## config.mk

```make
export PLATFORM = ihp-sg13g2
export DESIGN_NAME = uart_cmd_ctrl
export DESIGN_NICKNAME = d
export VERILOG_FILES = /design/src/rtl/uart_cmd_ctrl.sv
export SDC_FILE = /design/constraint.sdc
export NUM_CORES = 1
export LEC_CHECK = 0
export BUFFER_PORTS_ARGS = -buffer_cell sg13g2_buf_2
export CAP_MARGIN = 20
export CORE_MARGIN = 20
export CORE_UTILIZATION = 61
export DETAILED_ROUTE_END_ITERATION = 8
export PLACE_DENSITY_LB_ADDON = 0.15
export SLEW_MARGIN = 40
export SYNTH_ARGS = -nofsm -noshare
export SYNTH_HDL_FRONTEND = slang
export SYNTH_SLANG_ARGS = --single-unit
```

## constraint.sdc

```tcl
create_clock -name clk -period 2.25 [get_ports clk]
set_input_delay 0.45 -clock clk [delete_from_list [all_inputs] [get_ports clk]]
set_output_delay 0.45 -clock clk [all_outputs]
set_load 0.02 [all_outputs]
```

## src/rtl/uart_cmd_ctrl.sv

```systemverilog
// -----------------------------------------------------------------------------
// uart_cmd_ctrl
//
// Purpose:
//   Decodes framed write commands arriving byte-by-byte from a UART receiver
//   and issues them as single write requests to a register bank.
//   Frame layout: SYNC_BYTE, ADDR, D0 .. D(DATA_BYTES-1), CSUM, where CSUM is
//   the XOR of ADDR and every data byte. A frame is abandoned on a checksum
//   mismatch or when the gap between two bytes inside a frame runs too long.
//
// Ports:
//   clk          in   single clock for all logic
//   rst          in   synchronous, active-high reset
//   rx_dout      in   received word (only bits [7:0] are used)
//   rx_done      in   one-cycle strobe, rx_dout valid
//   rx_bits      out  receiver word-length setting, fixed at 8
//   reg_addr     out  register address of the decoded command
//   reg_wdata    out  payload, first data byte in the MSBs
//   reg_valid    out  write request to the register bank
//   reg_ready    in   register bank accepts the write
//   busy         out  high while a frame is in progress or being issued
//   err_csum     out  one-cycle pulse, checksum mismatch
//   err_timeout  out  one-cycle pulse, inter-byte timeout
//   err_overrun  out  one-cycle pulse, byte received while a write is pending
//   frame_count  out  number of writes accepted by the register bank (wraps)
// -----------------------------------------------------------------------------
module uart_cmd_ctrl #(
  parameter int         MAX_WORD_SIZE  = 8,
  parameter int         DATA_BYTES     = 4,
  parameter logic [7:0] SYNC_BYTE      = 8'hA5,
  parameter int         TIMEOUT_CYCLES = 1024
) (
  input  logic                      clk,
  input  logic                      rst,
  input  logic [MAX_WORD_SIZE-1:0]  rx_dout,
  input  logic                      rx_done,
  output logic [5:0]                rx_bits,
  output logic [7:0]                reg_addr,
  output logic [8*DATA_BYTES-1:0]   reg_wdata,
  output logic                      reg_valid,
  input  logic                      reg_ready,
  output logic                      busy,
  output logic                      err_csum,
  output logic                      err_timeout,
  output logic                      err_overrun,
  output logic [15:0]               frame_count
);

  localparam int WD_W  = 8 * DATA_BYTES;
  localparam int CNT_W = $clog2(TIMEOUT_CYCLES + 1);
  localparam int IDX_W = (DATA_BYTES > 1) ? $clog2(DATA_BYTES) : 1;

  localparam logic [CNT_W-1:0] CNT_LAST = CNT_W'(TIMEOUT_CYCLES - 1);
  localparam logic [IDX_W-1:0] IDX_LAST = IDX_W'(DATA_BYTES - 1);

  typedef enum logic [2:0] {
    ST_IDLE,
    ST_ADDR,
    ST_DATA,
    ST_CSUM,
    ST_ISSUE
  } state_t;

  state_t            state;
  state_t            state_nxt;
  logic [CNT_W-1:0]  cnt;
  logic [CNT_W-1:0]  cnt_nxt;
  logic [IDX_W-1:0]  idx;
  logic [IDX_W-1:0]  idx_nxt;
  logic [7:0]        csum;
  logic [7:0]        csum_nxt;
  logic [7:0]        addr_nxt;
  logic [WD_W-1:0]   wdata_nxt;
  logic [15:0]       fcnt_nxt;
  logic              err_csum_nxt;
  logic              err_timeout_nxt;
  logic              err_overrun_nxt;
  logic [7:0]        rx_byte;
  logic              timed;

  assign rx_byte = rx_dout[7:0];

  // Shift a new byte in at the LSB end so the first byte ends up in the MSBs.
  function automatic logic [WD_W-1:0] shift_in(input logic [WD_W-1:0] cur,
                                               input logic [7:0]      b);
    return WD_W'({cur, b});
  endfunction

  // Timeout supervision only runs while a frame is being collected.
  assign timed = (state == ST_ADDR) || (state == ST_DATA) || (state == ST_CSUM);

  always_comb begin
    state_nxt       = state;
    cnt_nxt         = cnt;
    idx_nxt         = idx;
    csum_nxt        = csum;
    addr_nxt        = reg_addr;
    wdata_nxt       = reg_wdata;
    fcnt_nxt        = frame_count;
    err_csum_nxt    = 1'b0;
    err_timeout_nxt = 1'b0;
    err_overrun_nxt = 1'b0;

    // A byte arriving on the expiry cycle wins over the timeout.
    if (timed) begin
      if (rx_done) begin
        cnt_nxt = '0;
      end else if (cnt == CNT_LAST) begin
        err_timeout_nxt = 1'b1;
        state_nxt       = ST_IDLE;
      end else begin
        cnt_nxt = cnt + 1'b1;
      end
    end

    case (state)
      ST_IDLE: begin
        if (rx_done && (rx_byte == SYNC_BYTE)) begin
          state_nxt = ST_ADDR;
          cnt_nxt   = '0;
          idx_nxt   = '0;
          csum_nxt  = '0;
        end
      end
      ST_ADDR: begin
        if (rx_done) begin
          addr_nxt  = rx_byte;
          csum_nxt  = rx_byte;
          idx_nxt   = '0;
          state_nxt = ST_DATA;
        end
      end
      ST_DATA: begin
        if (rx_done) begin
          wdata_nxt = shift_in(reg_wdata, rx_byte);
          csum_nxt  = csum ^ rx_byte;
          if (idx == IDX_LAST) begin
            state_nxt = ST_CSUM;
          end else begin
            idx_nxt = idx + 1'b1;
          end
        end
      end
      ST_CSUM: begin
        if (rx_done) begin
          if (rx_byte == csum) begin
            state_nxt = ST_ISSUE;
          end else begin
            err_csum_nxt = 1'b1;
            state_nxt    = ST_IDLE;
          end
        end
      end
      ST_ISSUE: begin
        // Bytes arriving while the write is pending are dropped.
        if (rx_done) begin
          err_overrun_nxt = 1'b1;
        end
        if (reg_ready) begin
          state_nxt = ST_IDLE;
          fcnt_nxt  = frame_count + 16'd1;
        end
      end
      default: begin
        state_nxt = ST_IDLE;
      end
    endcase
  end

  always_ff @(posedge clk) begin
    if (rst) begin
      state       <= ST_IDLE;
      cnt         <= '0;
      idx         <= '0;
      csum        <= '0;
      reg_addr    <= '0;
      reg_wdata   <= '0;
      frame_count <= '0;
      err_csum    <= 1'b0;
      err_timeout <= 1'b0;
      err_overrun <= 1'b0;
    end else begin
      state       <= state_nxt;
      cnt         <= cnt_nxt;
      idx         <= idx_nxt;
      csum        <= csum_nxt;
      reg_addr    <= addr_nxt;
      reg_wdata   <= wdata_nxt;
      frame_count <= fcnt_nxt;
      err_csum    <= err_csum_nxt;
      err_timeout <= err_timeout_nxt;
      err_overrun <= err_overrun_nxt;
    end
  end

  assign reg_valid = (state == ST_ISSUE);
  assign busy      = (state != ST_IDLE);
  assign rx_bits   = 6'd8;

endmodule

```

==> results of run 1 <==
synth_stat cells (2+ instances only):
library cell     count  area share, %
sg13g2_xnor2_1       3           0.56
sg13g2_buf_2         6           0.70
sg13g2_nand2b_1     20            2.3
sg13g2_and2_1        6           0.70
sg13g2_a221oi_1      4           0.75
sg13g2_nand4_1      10            1.4
sg13g2_a21o_1       12            2.0
sg13g2_nor2_1       26            2.4
sg13g2_nor4_2        2           0.56
sg13g2_nand2_1      94            8.8
sg13g2_o21ai_1      21            2.5
sg13g2_nor2b_1       8           0.93
sg13g2_buf_4         4           0.75
sg13g2_a22oi_1      13            1.8
sg13g2_and3_1        2           0.33
sg13g2_inv_1         4           0.28
sg13g2_mux2_1        5            1.2
sg13g2_dfrbpq_1     83             52
sg13g2_buf_1        41            3.8
sg13g2_nor4_1        7           0.98
sg13g2_nor3_1       10            1.2
sg13g2_a21oi_1      60            7.0
sg13g2_buf_8         3           0.91
sg13g2_nand3_1      10            1.2
sg13g2_or2_1         5           0.58
sg13g2_xor2_1       13            2.4
sg13g2_and4_1        6            1.1
cell families after synthesis:
family / count (synthesis)
AO/OA/AOI/OAI: 110
buffers and inverters: 58
other: 2
multiplexers: 5
XOR/XNOR: 16
AND/OR/NAND/NOR: 208
flip-flops: 83
metrics by stage:
stage                     total power [mW]  cells  hold WS (ns)  util [%]
after CTS                             3.03    653         0.265      75.5
after floorplan                       2.08    569         0.274         -
after global placement                2.09    623         0.284      71.7
after global routing                  3.10    653         0.270      75.5
after detailed placement              2.09    623         0.291      71.7
final                                 3.01    653         0.282      75.5
cell type report:
type	count	share of cell area [%]
Clock buffer	17	4.22
Clock inverter	13	0.761
Inverter	4	0.234
Multi-Input combinational cell	339	34.3
Sequential cell	83	43.7
Tie cell	89	6.95
Timing Repair Buffer	108	9.84
worst paths after layout:
| check | start | to | slack [ns] |
|---|---|---|---|
| hold reg to reg | reg_wdata[31]$_SDFFE_PP0P_ | reg_wdata[31]$_SDFFE_PP0P_ | 0.30 |
| hold / removal | rst | err_timeout$_SDFF_PP0_ | 0.28 |
| setup / recovery | state[0]$_SDFF_PP0_ | busy | 0.71 |
| setup reg to reg | state[2]$_SDFF_PP0_ | state[0]$_SDFF_PP0_ | 0.74 |
power groups by stage:
stage	clock, mW	combinational [mW]	sequential (mW)
floorplan	0	0.0613	2.02
global placement	0	0.0730	2.02
detailed placement	0	0.0754	2.02
CTS	0.963	0.0758	1.99
global route	1.01	0.0897	1.99
finish	0.940	0.0801	1.99
flip-flops by register name, indices dropped and copies added (netlist names):
| signal | cells |
|---|---|
| frame_count | 16 |
| csum | 8 |
| reg_wdata | 32 |
| err_timeout | 1 |
| state | 3 |
| err_overrun | 1 |
| reg_addr | 8 |
| err_csum | 1 |
| cnt | 11 |
| idx | 2 |
routing by layer:
layer / routed length [µm] / part of all wire, % / GRT usage [%]
Metal2: 7990 / 54 / 22.7
Metal3: 6290 / 43 / 13.3
Metal4: 455 / 3.1 / 0
Metal5: 36 / 0.24 / 0
worst register-to-register path: stages, from the launching register on:
cell and delay (ns):
sg13g2_dfrbpq_1 0.25, sg13g2_inv_1 0.10, sg13g2_buf_1 0.16, sg13g2_nand2_1 0.22
sg13g2_buf_1 0.19, sg13g2_or4_1 0.30, sg13g2_a22oi_1 0.12, sg13g2_nor2b_1 0.05
placed cells by master (no fill, tap or decap), types with 12 or more instances in the layout:
cell type / Yosys / layout
sg13g2_tiehi: 1 / 84
sg13g2_a21o_1: 12 / 12
sg13g2_inv_1: 4 / 17
sg13g2_dfrbpq_1: 83 / 83
sg13g2_buf_8: 3 / 16
sg13g2_a22oi_1: 13 / 13
sg13g2_o21ai_1: 21 / 21
sg13g2_nor2_1: 26 / 26
sg13g2_buf_2: 6 / 72
sg13g2_xor2_1: 13 / 13
sg13g2_nand2_1: 94 / 94
sg13g2_nand2b_1: 20 / 20
sg13g2_buf_1: 41 / 36
sg13g2_a21oi_1: 60 / 60
==> summary.md, run 1 <==
| Metric | Value |
|---|---|
| Insertion delay of the later-clocked pin in the worst-skew pair | `roughly 0.33 ns` |
| Antenna diodes | `0` |
| Number of search-and-repair iterations in the first detailed-routing pass | `4` |
| Die Y | `approximately 150 µm` |
| Family with the most delay on the worst path | `buffers and inverters` |
| Buffers from clock root to sink, at most | `2` |
| Root buffer cell | `sg13g2_buf_4` |
| Worst vdd rail ir drop | `6770 µV` |
| Hold buffer count at cts | `0` |
| Quantity of I/O buffers inserted on ports | `72` |
| Switching power summed over all nets | `about 0.45 mW` |
| Internal power | `between 2 and 3 mW` |
| Worst clock skew on the final layout | `0.00493 ns` |
| Element type at the critical path end | `primary output` |
| I/O pin count | `79` |
| Placer Congestion | `around 0.54` |
| Pin count of the biggest net entering global routing | `17` |
| Final number of hold-violating endpoints | `0` |
| Stages on worst setup path | `4` |
| Post-synthesis sequential element count | `83` |
| Total leakage power | `233 nW` |
| Number of antenna violations at the first check in global routing | `0` |
| Fin nets | `between 600 and 700` |
| Post-route worst setup slack | `0.714 ns` |
| Post-DP Area | `8830 µm²` |
| Avg Cell Area, Syn | `between 15 and 20 µm²` |
| Max stage delay cell, worst path | `sg13g2_dfrbpq_1` |
| Leading register cell type out of synthesis | `sg13g2_dfrbpq_1` |
| Outcome | `finished with violations` |
| Largest family of logic cells by synthesized area | `simple AND/OR/NAND/NOR gates` |
| Count of buffers added by post-CTS timing repair for setup | `0` |
| Setup repair after global routing missed its margin | `no` |
| Share of the synthesized netlist area taken by xor and xnor gates | `under 10%` |
| Yosys warning count | `1` |
| Area taken by multi-input logic gates | `~3200 µm²` |
| Post-detailed-route DRC marker count | `0` |
| Area taken by flip-flops and latches | `slightly above 4000 µm²` |
| Nature of the critical path startpoint | `flop` |
| Violated checks | `fanout limit` |
| Max-slew violation count | `0` |
| Final WL | `between 10 and 15 mm` |
| Maximum level of the CTS H-tree | `4` |
| Filler cells | `approximately 560` |
| Largest stage delay on the critical path | `around 0.21 ns` |
| FF-to-FF path depth | `7` |
| Max Fanout on Critical Path | `6` |
| Die Wd | `roughly 150 µm` |
| HP Class | `input port to flop` |
| Number of well taps | `0` |
| Pwr Density | `324 nW/µm²` |
| Proportion of power drawn by flip-flops and latches | `between 60% and 70%` |
| Global-route wire length before repair | `roughly 24 mm` |
| Final HPWL DP | `11.5 mm` |
| Post-Route Setup TNS | `0 ns` |
| Core region area | `12300 µm²` |
| Count of max-cap constraint violations | `0` |
| Switching share of power | `about 15%` |
| Share of layout cells above drive strength 1 | `between 10 and 15%` |
| Max-fanout violation count | `1` |
| Worst Max-Slew Pin Slew | `about 0.30 ns` |
| Area of the mapped netlist | `7770 µm²` |
| Starting DRT DRC Count | `roughly 220` |
| Req. time, crit path | `around 1.8 ns` |
| Compound-gate portion of the synthesized area | `14.0%` |
| Number of placement rows | `29` |
| Count of nets left with antenna violations after detail routing | `0` |
| Post-detailed-route wirelength per cell | `roughly 23 µm` |
| Count of buffer and inverter cells on the critical path | `2` |
| Post-Place Worst Slack | `just under 0.6 ns` |
| Post_cts resized | `0` |
| Shortest clock period the worst path allows after layout | `around 1.5 ns` |
| Relative slew margins | `around nine tenths` |
| Clock buffers created by TritonCTS | `17` |
| Kind of critical path | `flop to primary output` |
| CTS clk-pin slew, worst paths | `approximately 0.04 ns` |
| Count of endpoints failing setup in the final report | `0` |
| Cell-by-cell listing of the critical path | `nor2_1 > buf_1 > nand2_1 > buf_2` |
| Highest attainable clock frequency | `651 MHz` |
| Effective utilization at floorplan | `a little over three fifths` |
| Total number of vias | `between 3000 and 4000` |
| Total number of clock tree sinks | `83` |
| Arr. time, crit path | `1.09 ns` |
| Hold Path Cell Cnt | `2` |
| Share of cell area taken by muxes after synthesis | `under 10%` |
| Netlist cell types | `31` |
| Sequential share of the synthesized area | `52.4%` |
| Area delta synth->final | `19.7%` |
| Clock share of power | `between 30% and 40%` |
| Vias per Instance | `between 5 and 6` |
| Vias in the first global route | `between 3000 and 4000` |
| Die footprint | `~23000 µm²` |
| Simple-gate share of the synthesized area | `between 20% and 30%` |
| Gr ovfl total | `0` |
| Overall global routing resource usage | `between 8 and 9%` |
| Share of power burned in combinational logic | `under 10%` |
| Share of the clock period used by the worst path | `between 60% and 70%` |
| Cell area after layout | `around 9300 µm²` |
| TritonCTS clock tree | `done` |
| Post-synthesis instance total | `482` |
(Power assumes the default switching activity.)
==> run 2: changes to the inputs <==
CORE_UTILIZATION = 56   (was 61)
clock period = 1.55 ns   (was 2.25 ns; I/O delays follow)
==> summary.md, run 2 (synthesized netlist as in run 1, its figures left out) <==
| Metric | Value |
|---|---|
| Outcome | `finished with violations` |
| Violated checks | `fanout limit` |
| Total number of clock tree sinks | `between 80 and 90` |
| Insertion delay of the later-clocked pin in the worst-skew pair | `between 0.3 and 0.4 ns` |
| Metal4 routed wirelength | `449 µm` |
| Worst clock skew on the final layout | `roughly 0.0035 ns` |
| Req. time, crit path | `around 1.2 ns` |
| Setup repair after global routing missed its margin | `no` |
| TritonCTS clock tree | `done` |
| Cell-by-cell listing of the critical path | `nor2_1 > nand2_1 > buf_2` |
| Antenna diodes | `0` |
| Reg-to-Reg End | `state[0]$_SDFF_PP0_` |
| Element type at the critical path end | `primary output` |
| Startpoint of the worst-slack reg-to-reg timing path | `cnt[1]$_SDFF_PP0_` |
| Starting DRT DRC Count | `between 150 and 200` |
| Cell area after layout | `9350 µm²` |
| GR Layer Usage Metal2 | `roughly a fifth` |
| HP Class | `input port to flop` |
| Post-DP Area | `a little under 9000 µm²` |
| Switching share of power | `about 15%` |
| Pin count of the biggest net entering global routing | `17` |
| Count of max-cap constraint violations | `0` |
| Area delta synth->final | `20.3%` |
| Number of search-and-repair iterations in the first detailed-routing pass | `4` |
| Max-slew violation count | `0` |
| Final HPWL DP | `11.0 mm` |
| Switching power summed over all nets | `between 0.6 and 0.7 mW` |
| FF-to-FF path depth | `5` |
| Share of power burned in combinational logic | `around 2.6%` |
| Relative slew margins | `about 86%` |
| Post-Route Setup TNS | `0 ns` |
| Quantity of I/O buffers inserted on ports | `72` |
| Gr ovfl total | `0` |
| Number of well taps | `0` |
| Hold slack final | `~0.18 ns` |
| Max-fanout violation count | `1` |
| Share of the clock period used by the worst path | `~91%` |
| Number of placement rows | `30` |
| Vias in the first global route | `~3700` |
| Total leakage power | `approximately 290 nW` |
| Post-detailed-route DRC marker count | `0` |
| Arr. time, crit path | `about 1.1 ns` |
| Die Wd | `between 150 and 200 µm` |
| Vias per Instance | `~5.5` |
| Number of antenna violations at the first check in global routing | `0` |
| Pwr Density | `between 400 and 500 nW/µm²` |
| Max Fanout on Critical Path | `7` |
| Highest attainable clock frequency | `~700 MHz` |
| Maximum level of the CTS H-tree | `4` |
| CTS clk-pin slew, worst paths | `0.04 ns` |
| Clock buffers created by TritonCTS | `17` |
| Largest stage delay on the critical path | `roughly 0.30 ns` |
| Commonest cells after routing, fill and taps aside | `sg13g2_nand2_1 (94), sg13g2_tiehi (84), sg13g2_dfrbpq_1 (83)` |
| Global-route layer with the greatest usage | `Metal2` |
| Overall global routing resource usage | `between 7 and 8%` |
| Max stage delay cell, worst path | `sg13g2_nor2_1` |
| Utilization after layout | `between 70% and 80%` |
| Biggest registers after layout | `reg_wdata x32, frame_count x16, cnt x11` |
| Count of endpoints failing setup in the final report | `0` |
| Effective utilization at floorplan | `between 50% and 60%` |
| Count of buffer and inverter cells on the critical path | `1` |
| Worst Max-Slew Pin Slew | `around 0.35 ns` |
| Internal power | `roughly 3.7 mW` |
| Clock share of power | `between 30% and 40%` |
| Metal3 Use GR | `12.2%` |
| Register-to-register setup slack | `0.17 ns` |
| Die footprint | `~25000 µm²` |
| Global-route wire length before repair | `roughly 23 mm` |
| Metal2 Wirelength | `7.61 mm` |
| Buffers from clock root to sink, at most | `2` |
| Total number of vias | `3610` |
| Final number of hold-violating endpoints | `0` |
| Share of layout cells above drive strength 1 | `approximately 14%` |
| Root buffer cell | `sg13g2_buf_4` |
| Commonest non-fill, non-tap cell in the layout | `sg13g2_nand2_1` |
| Family with the most delay on the worst path | `simple AND/OR/NAND/NOR gates` |
| Shortest clock period the worst path allows after layout | `1.42 ns` |
| Die Y | `158 µm` |
| Fin nets | `659` |
| Kind of critical path | `flop to primary output` |
| Wire length on Metal3 | `6.12 mm` |
| Proportion of power drawn by flip-flops and latches | `66.1%` |
| Post-Place Worst Slack | `between 0.1 and 0.15 ns` |
| Max reg flops | `32` |
| Post-detailed-route wirelength per cell | `between 20 and 25 µm` |
| Register with the most flip-flops | `reg_wdata` |
| I/O pin count | `slightly below 80` |
| Final WL | `roughly 14 mm` |
| Stages on worst setup path | `3` |
| Placer Congestion | `0.507` |
| Worst vdd rail ir drop | `6970 µV` |
| Post_cts resized | `0` |
| Count of buffers added by post-CTS timing repair for setup | `0` |
| Hold buffer count at cts | `0` |
| Metal4 Track Usage GR | `less than 1%` |
| Count of nets left with antenna violations after detail routing | `0` |
| Nature of the critical path startpoint | `flop` |
| Post-route worst setup slack | `0.133 ns` |
| Launching instance or port of the critical path | `state[1]$_SDFF_PP0_` |
| CP Capture Point | `busy` |
| Core region area | `roughly 13000 µm²` |
==> run 2: worst min-delay path by stage <==
| stage | from | to | cells past startpoint |
|---|---|---|---|
| 5_1_grt | rx_dout[0] | csum[0]$_SDFFE_PP0P_ | 3 |
| 3_5_place_dp | reg_wdata[26]$_SDFFE_PP0P_ | reg_wdata[26]$_SDFFE_PP0P_ | 2 |
| 2_1_floorplan | cnt[9]$_SDFF_PP0_ | cnt[9]$_SDFF_PP0_ | 2 |
| 6_report | rst | csum[4]$_SDFFE_PP0P_ | 2 |
| 3_3_place_gp | reg_wdata[30]$_SDFFE_PP0P_ | reg_wdata[30]$_SDFFE_PP0P_ | 2 |
| 4_1_cts | rx_dout[7] | reg_addr[7]$_SDFFE_PP0P_ | 3 |
==> run 2: power groups by stage <==
stage	clock, mW	sequential, mW	combinational [mW]
after floorplan	0	2.93	0.0889
after global placement	0	2.93	0.109
after detailed placement	0	2.93	0.110
after CTS	1.40	2.89	0.111
after global routing	1.48	2.89	0.130
final	1.37	2.89	0.116
==> run 2: per-layer routing <==
| layer | up-vias | part of all wire (%) |
|---|---|---|
| Metal1 | 1945 | - |
| Metal2 | 1583 | 54 |
| Metal3 | 80 | 43 |
| Metal4 | 2 | 3.2 |
| Metal5 | - | 0.042 |
==> run 2: metrics by stage <==
| step | total power, mW | instances |
|---|---|---|
| after global routing | 4.51 | 658 |
| after detailed placement | 3.04 | 628 |
| after CTS | 4.41 | 658 |
| after global placement | 3.04 | 628 |
| final | 4.38 | 658 |
| after floorplan | 3.02 | 569 |
==> run 2: cell type report <==
class	count	area (µm²)
Inverter	4	21.8
Fill cell	671	3990
Sequential cell	83	4070
Timing Repair Buffer	113	967
Tie cell	89	646
Clock buffer	17	392
Clock inverter	13	70.8
Multi-Input combinational cell	339	3180
==> run 3: changes to the inputs <==
CORE_UTILIZATION = 35   (was 56)
==> summary.md, run 3 (synthesized netlist as in run 1, its figures left out) <==
| Metric | Value |
|---|---|
| Highest attainable clock frequency | `709 MHz` |
| Register with the most flip-flops | `reg_wdata` |
| Die Wd | `189 µm` |
| Post-detailed-route wirelength per cell | `23.6 µm` |
| Antenna diodes | `0` |
| Die footprint | `around 36000 µm²` |
| Clock buffers created by TritonCTS | `17` |
| Wire length on Metal3 | `roughly 7.1 mm` |
| Count of nets left with antenna violations after detail routing | `0` |
| Commonest non-fill, non-tap cell in the layout | `sg13g2_nand2_1` |
| Element type at the critical path end | `flop` |
| HP Class | `input port to flop` |
| Count of endpoints failing setup in the final report | `0` |
| Power after layout | `approximately 5.3 mW` |
| Metal3 Use GR | `under 10%` |
| TritonCTS clock tree | `done` |
| I/O pin count | `79` |
| Gr ovfl total | `0` |
| Vias per Instance | `5.49` |
| Post-Place Worst Slack | `a little under 0.1 ns` |
| Metal4 routed wirelength | `215 µm` |
| Number of well taps | `0` |
| Post-Route Setup TNS | `0 ns` |
| Metal4 Track Usage GR | `0%` |
| CTS clk-pin slew, worst paths | `~0.03 ns` |
| Fin nets | `663` |
| Pin count of the biggest net entering global routing | `17` |
| Quantity of I/O buffers inserted on ports | `72` |
| Worst clock skew on the final layout | `around 0.0076 ns` |
| Total number of vias | `about 3600` |
| Setup repair after global routing missed its margin | `no` |
| Root buffer cell | `sg13g2_buf_8` |
| Global-route wire length before repair | `roughly 24 mm` |
| Starting DRT DRC Count | `~230` |
| Buffers from clock root to sink, at most | `2` |
| Final WL | `15.6 mm` |
| Effective utilization at floorplan | `36.3%` |
| Final number of hold-violating endpoints | `0` |
| Relative slew margins | `between 80% and 90%` |
| Number of antenna violations at the first check in global routing | `0` |
| Share of layout cells above drive strength 1 | `between 10% and 20%` |
| Max Fanout on Critical Path | `8` |
| Outcome | `finished with violations` |
| Core region area | `21400 µm²` |
| GR Layer Usage Metal2 | `between 10% and 20%` |
| Biggest registers after layout | `reg_wdata x32, frame_count x16, cnt x11` |
| Count of max-cap constraint violations | `0` |
| Placer Congestion | `approximately 0.52` |
| Post-route worst setup slack | `~0.14 ns` |
| Vias in the first global route | `approximately 3700` |
| Area delta synth->final | `25.5%` |
| Insertion delay of the later-clocked pin in the worst-skew pair | `0.31 ns` |
| Share of the clock period used by the worst path | `90.9%` |
| Violated checks | `fanout limit` |
| Total number of clock tree sinks | `between 80 and 90` |
| Die Y | `around 190 µm` |
| Non-filler cells, final | `approximately 660` |
| Max-slew violation count | `0` |
| Worst vdd rail ir drop | `around 16000 µV` |
| Worst Max-Slew Pin Slew | `about 0.33 ns` |
| Hold buffer count at cts | `0` |
| Shortest clock period the worst path allows after layout | `around 1.4 ns` |
| Metal2 Wirelength | `between 8 and 9 mm` |
| Total leakage power | `~770 nW` |
| Max reg flops | `32` |
| Filler cells | `1320` |
| Area taken by multi-input logic gates | `3190 µm²` |
| Max-fanout violation count | `1` |
| Req. time, crit path | `1.72 ns` |
| Pwr Density | `about 540 nW/µm²` |
| Number of search-and-repair iterations in the first detailed-routing pass | `4` |
| Area taken by flip-flops and latches | `around 4000 µm²` |
| Number of placement rows | `38` |
| Arr. time, crit path | `1.58 ns` |
| Post-detailed-route DRC marker count | `0` |
| Global-route layer with the greatest usage | `Metal2` |
| Placed cell count | `~630` |
| Kind of critical path | `flop to flop` |
| Overall global routing resource usage | `roughly 6.0%` |
| Final HPWL DP | `about 12 mm` |
| Commonest cells after routing, fill and taps aside | `sg13g2_nand2_1 (94), sg13g2_tiehi (84), sg13g2_buf_2 (84)` |
| Nature of the critical path startpoint | `flop` |
| Maximum level of the CTS H-tree | `4` |
==> run 3: cell types whose count changed in the layout (fill, tap and decap cells not counted), sizes merged <==
cell,delta
buf,+4
==> run 3: what timing repair did <==
item,4_1_cts,5_1_grt
gates resized for setup,0,1
setup buffers,0,0
setup endpoints to repair,0,1
==> run 3: per-layer routing <==
metal	up-vias	part of all wire [%]
Metal5	-	0.038
Metal4	2	1.4
Metal3	46	45
Metal2	1632	53
Metal1	1955	-
==> run 3: area by class of cell <==
type	instances	share of cell area, %
clock inverter	13	0.726
inverter	4	0.223
timing repair buffer	117	10.3
clock buffer	17	7.69
tie	89	6.62
multi-input combinational	339	32.7
sequential	83	41.7
==> run 3: path summary, 6_finish.rpt <==
path              cells past startpoint                            to                        from  slack, ns
setup / recovery                      6  frame_count[11]$_SDFFE_PP0P_         state[0]$_SDFF_PP0_       0.14
hold / removal                        2          csum[7]$_SDFFE_PP0P_                         rst       0.22
setup reg to reg                      6  frame_count[11]$_SDFFE_PP0P_         state[0]$_SDFF_PP0_       0.14
hold reg to reg                       2    reg_wdata[30]$_SDFFE_PP0P_  reg_wdata[30]$_SDFFE_PP0P_       0.30
==> run 3: per-stage QoR <==
stage	cell area, µm²	hold slack (ns)	util, %
global placement	8930	0.289	41.8
CTS	9750	0.202	45.6
detailed placement	8930	0.293	41.8
floorplan	8400	0.274	-
finish	9750	0.217	45.6
global route	9750	0.209	45.6
==> run 3: report_power, final <==
group,switching (mW),internal (mW)
Combinational,0.0876,0.0325
Clock,0.721,1.57
Sequential,0.000248,2.90
==> run 3: worst max-delay path, stage by stage, from the launching register on <==
cell,delay [ns]
sg13g2_dfrbpq_1,0.24
sg13g2_or2_1,0.20
sg13g2_nor4_2,0.32
sg13g2_buf_1,0.20
sg13g2_nand4_1,0.14
sg13g2_xor2_1,0.12
sg13g2_nor2_1,0.06
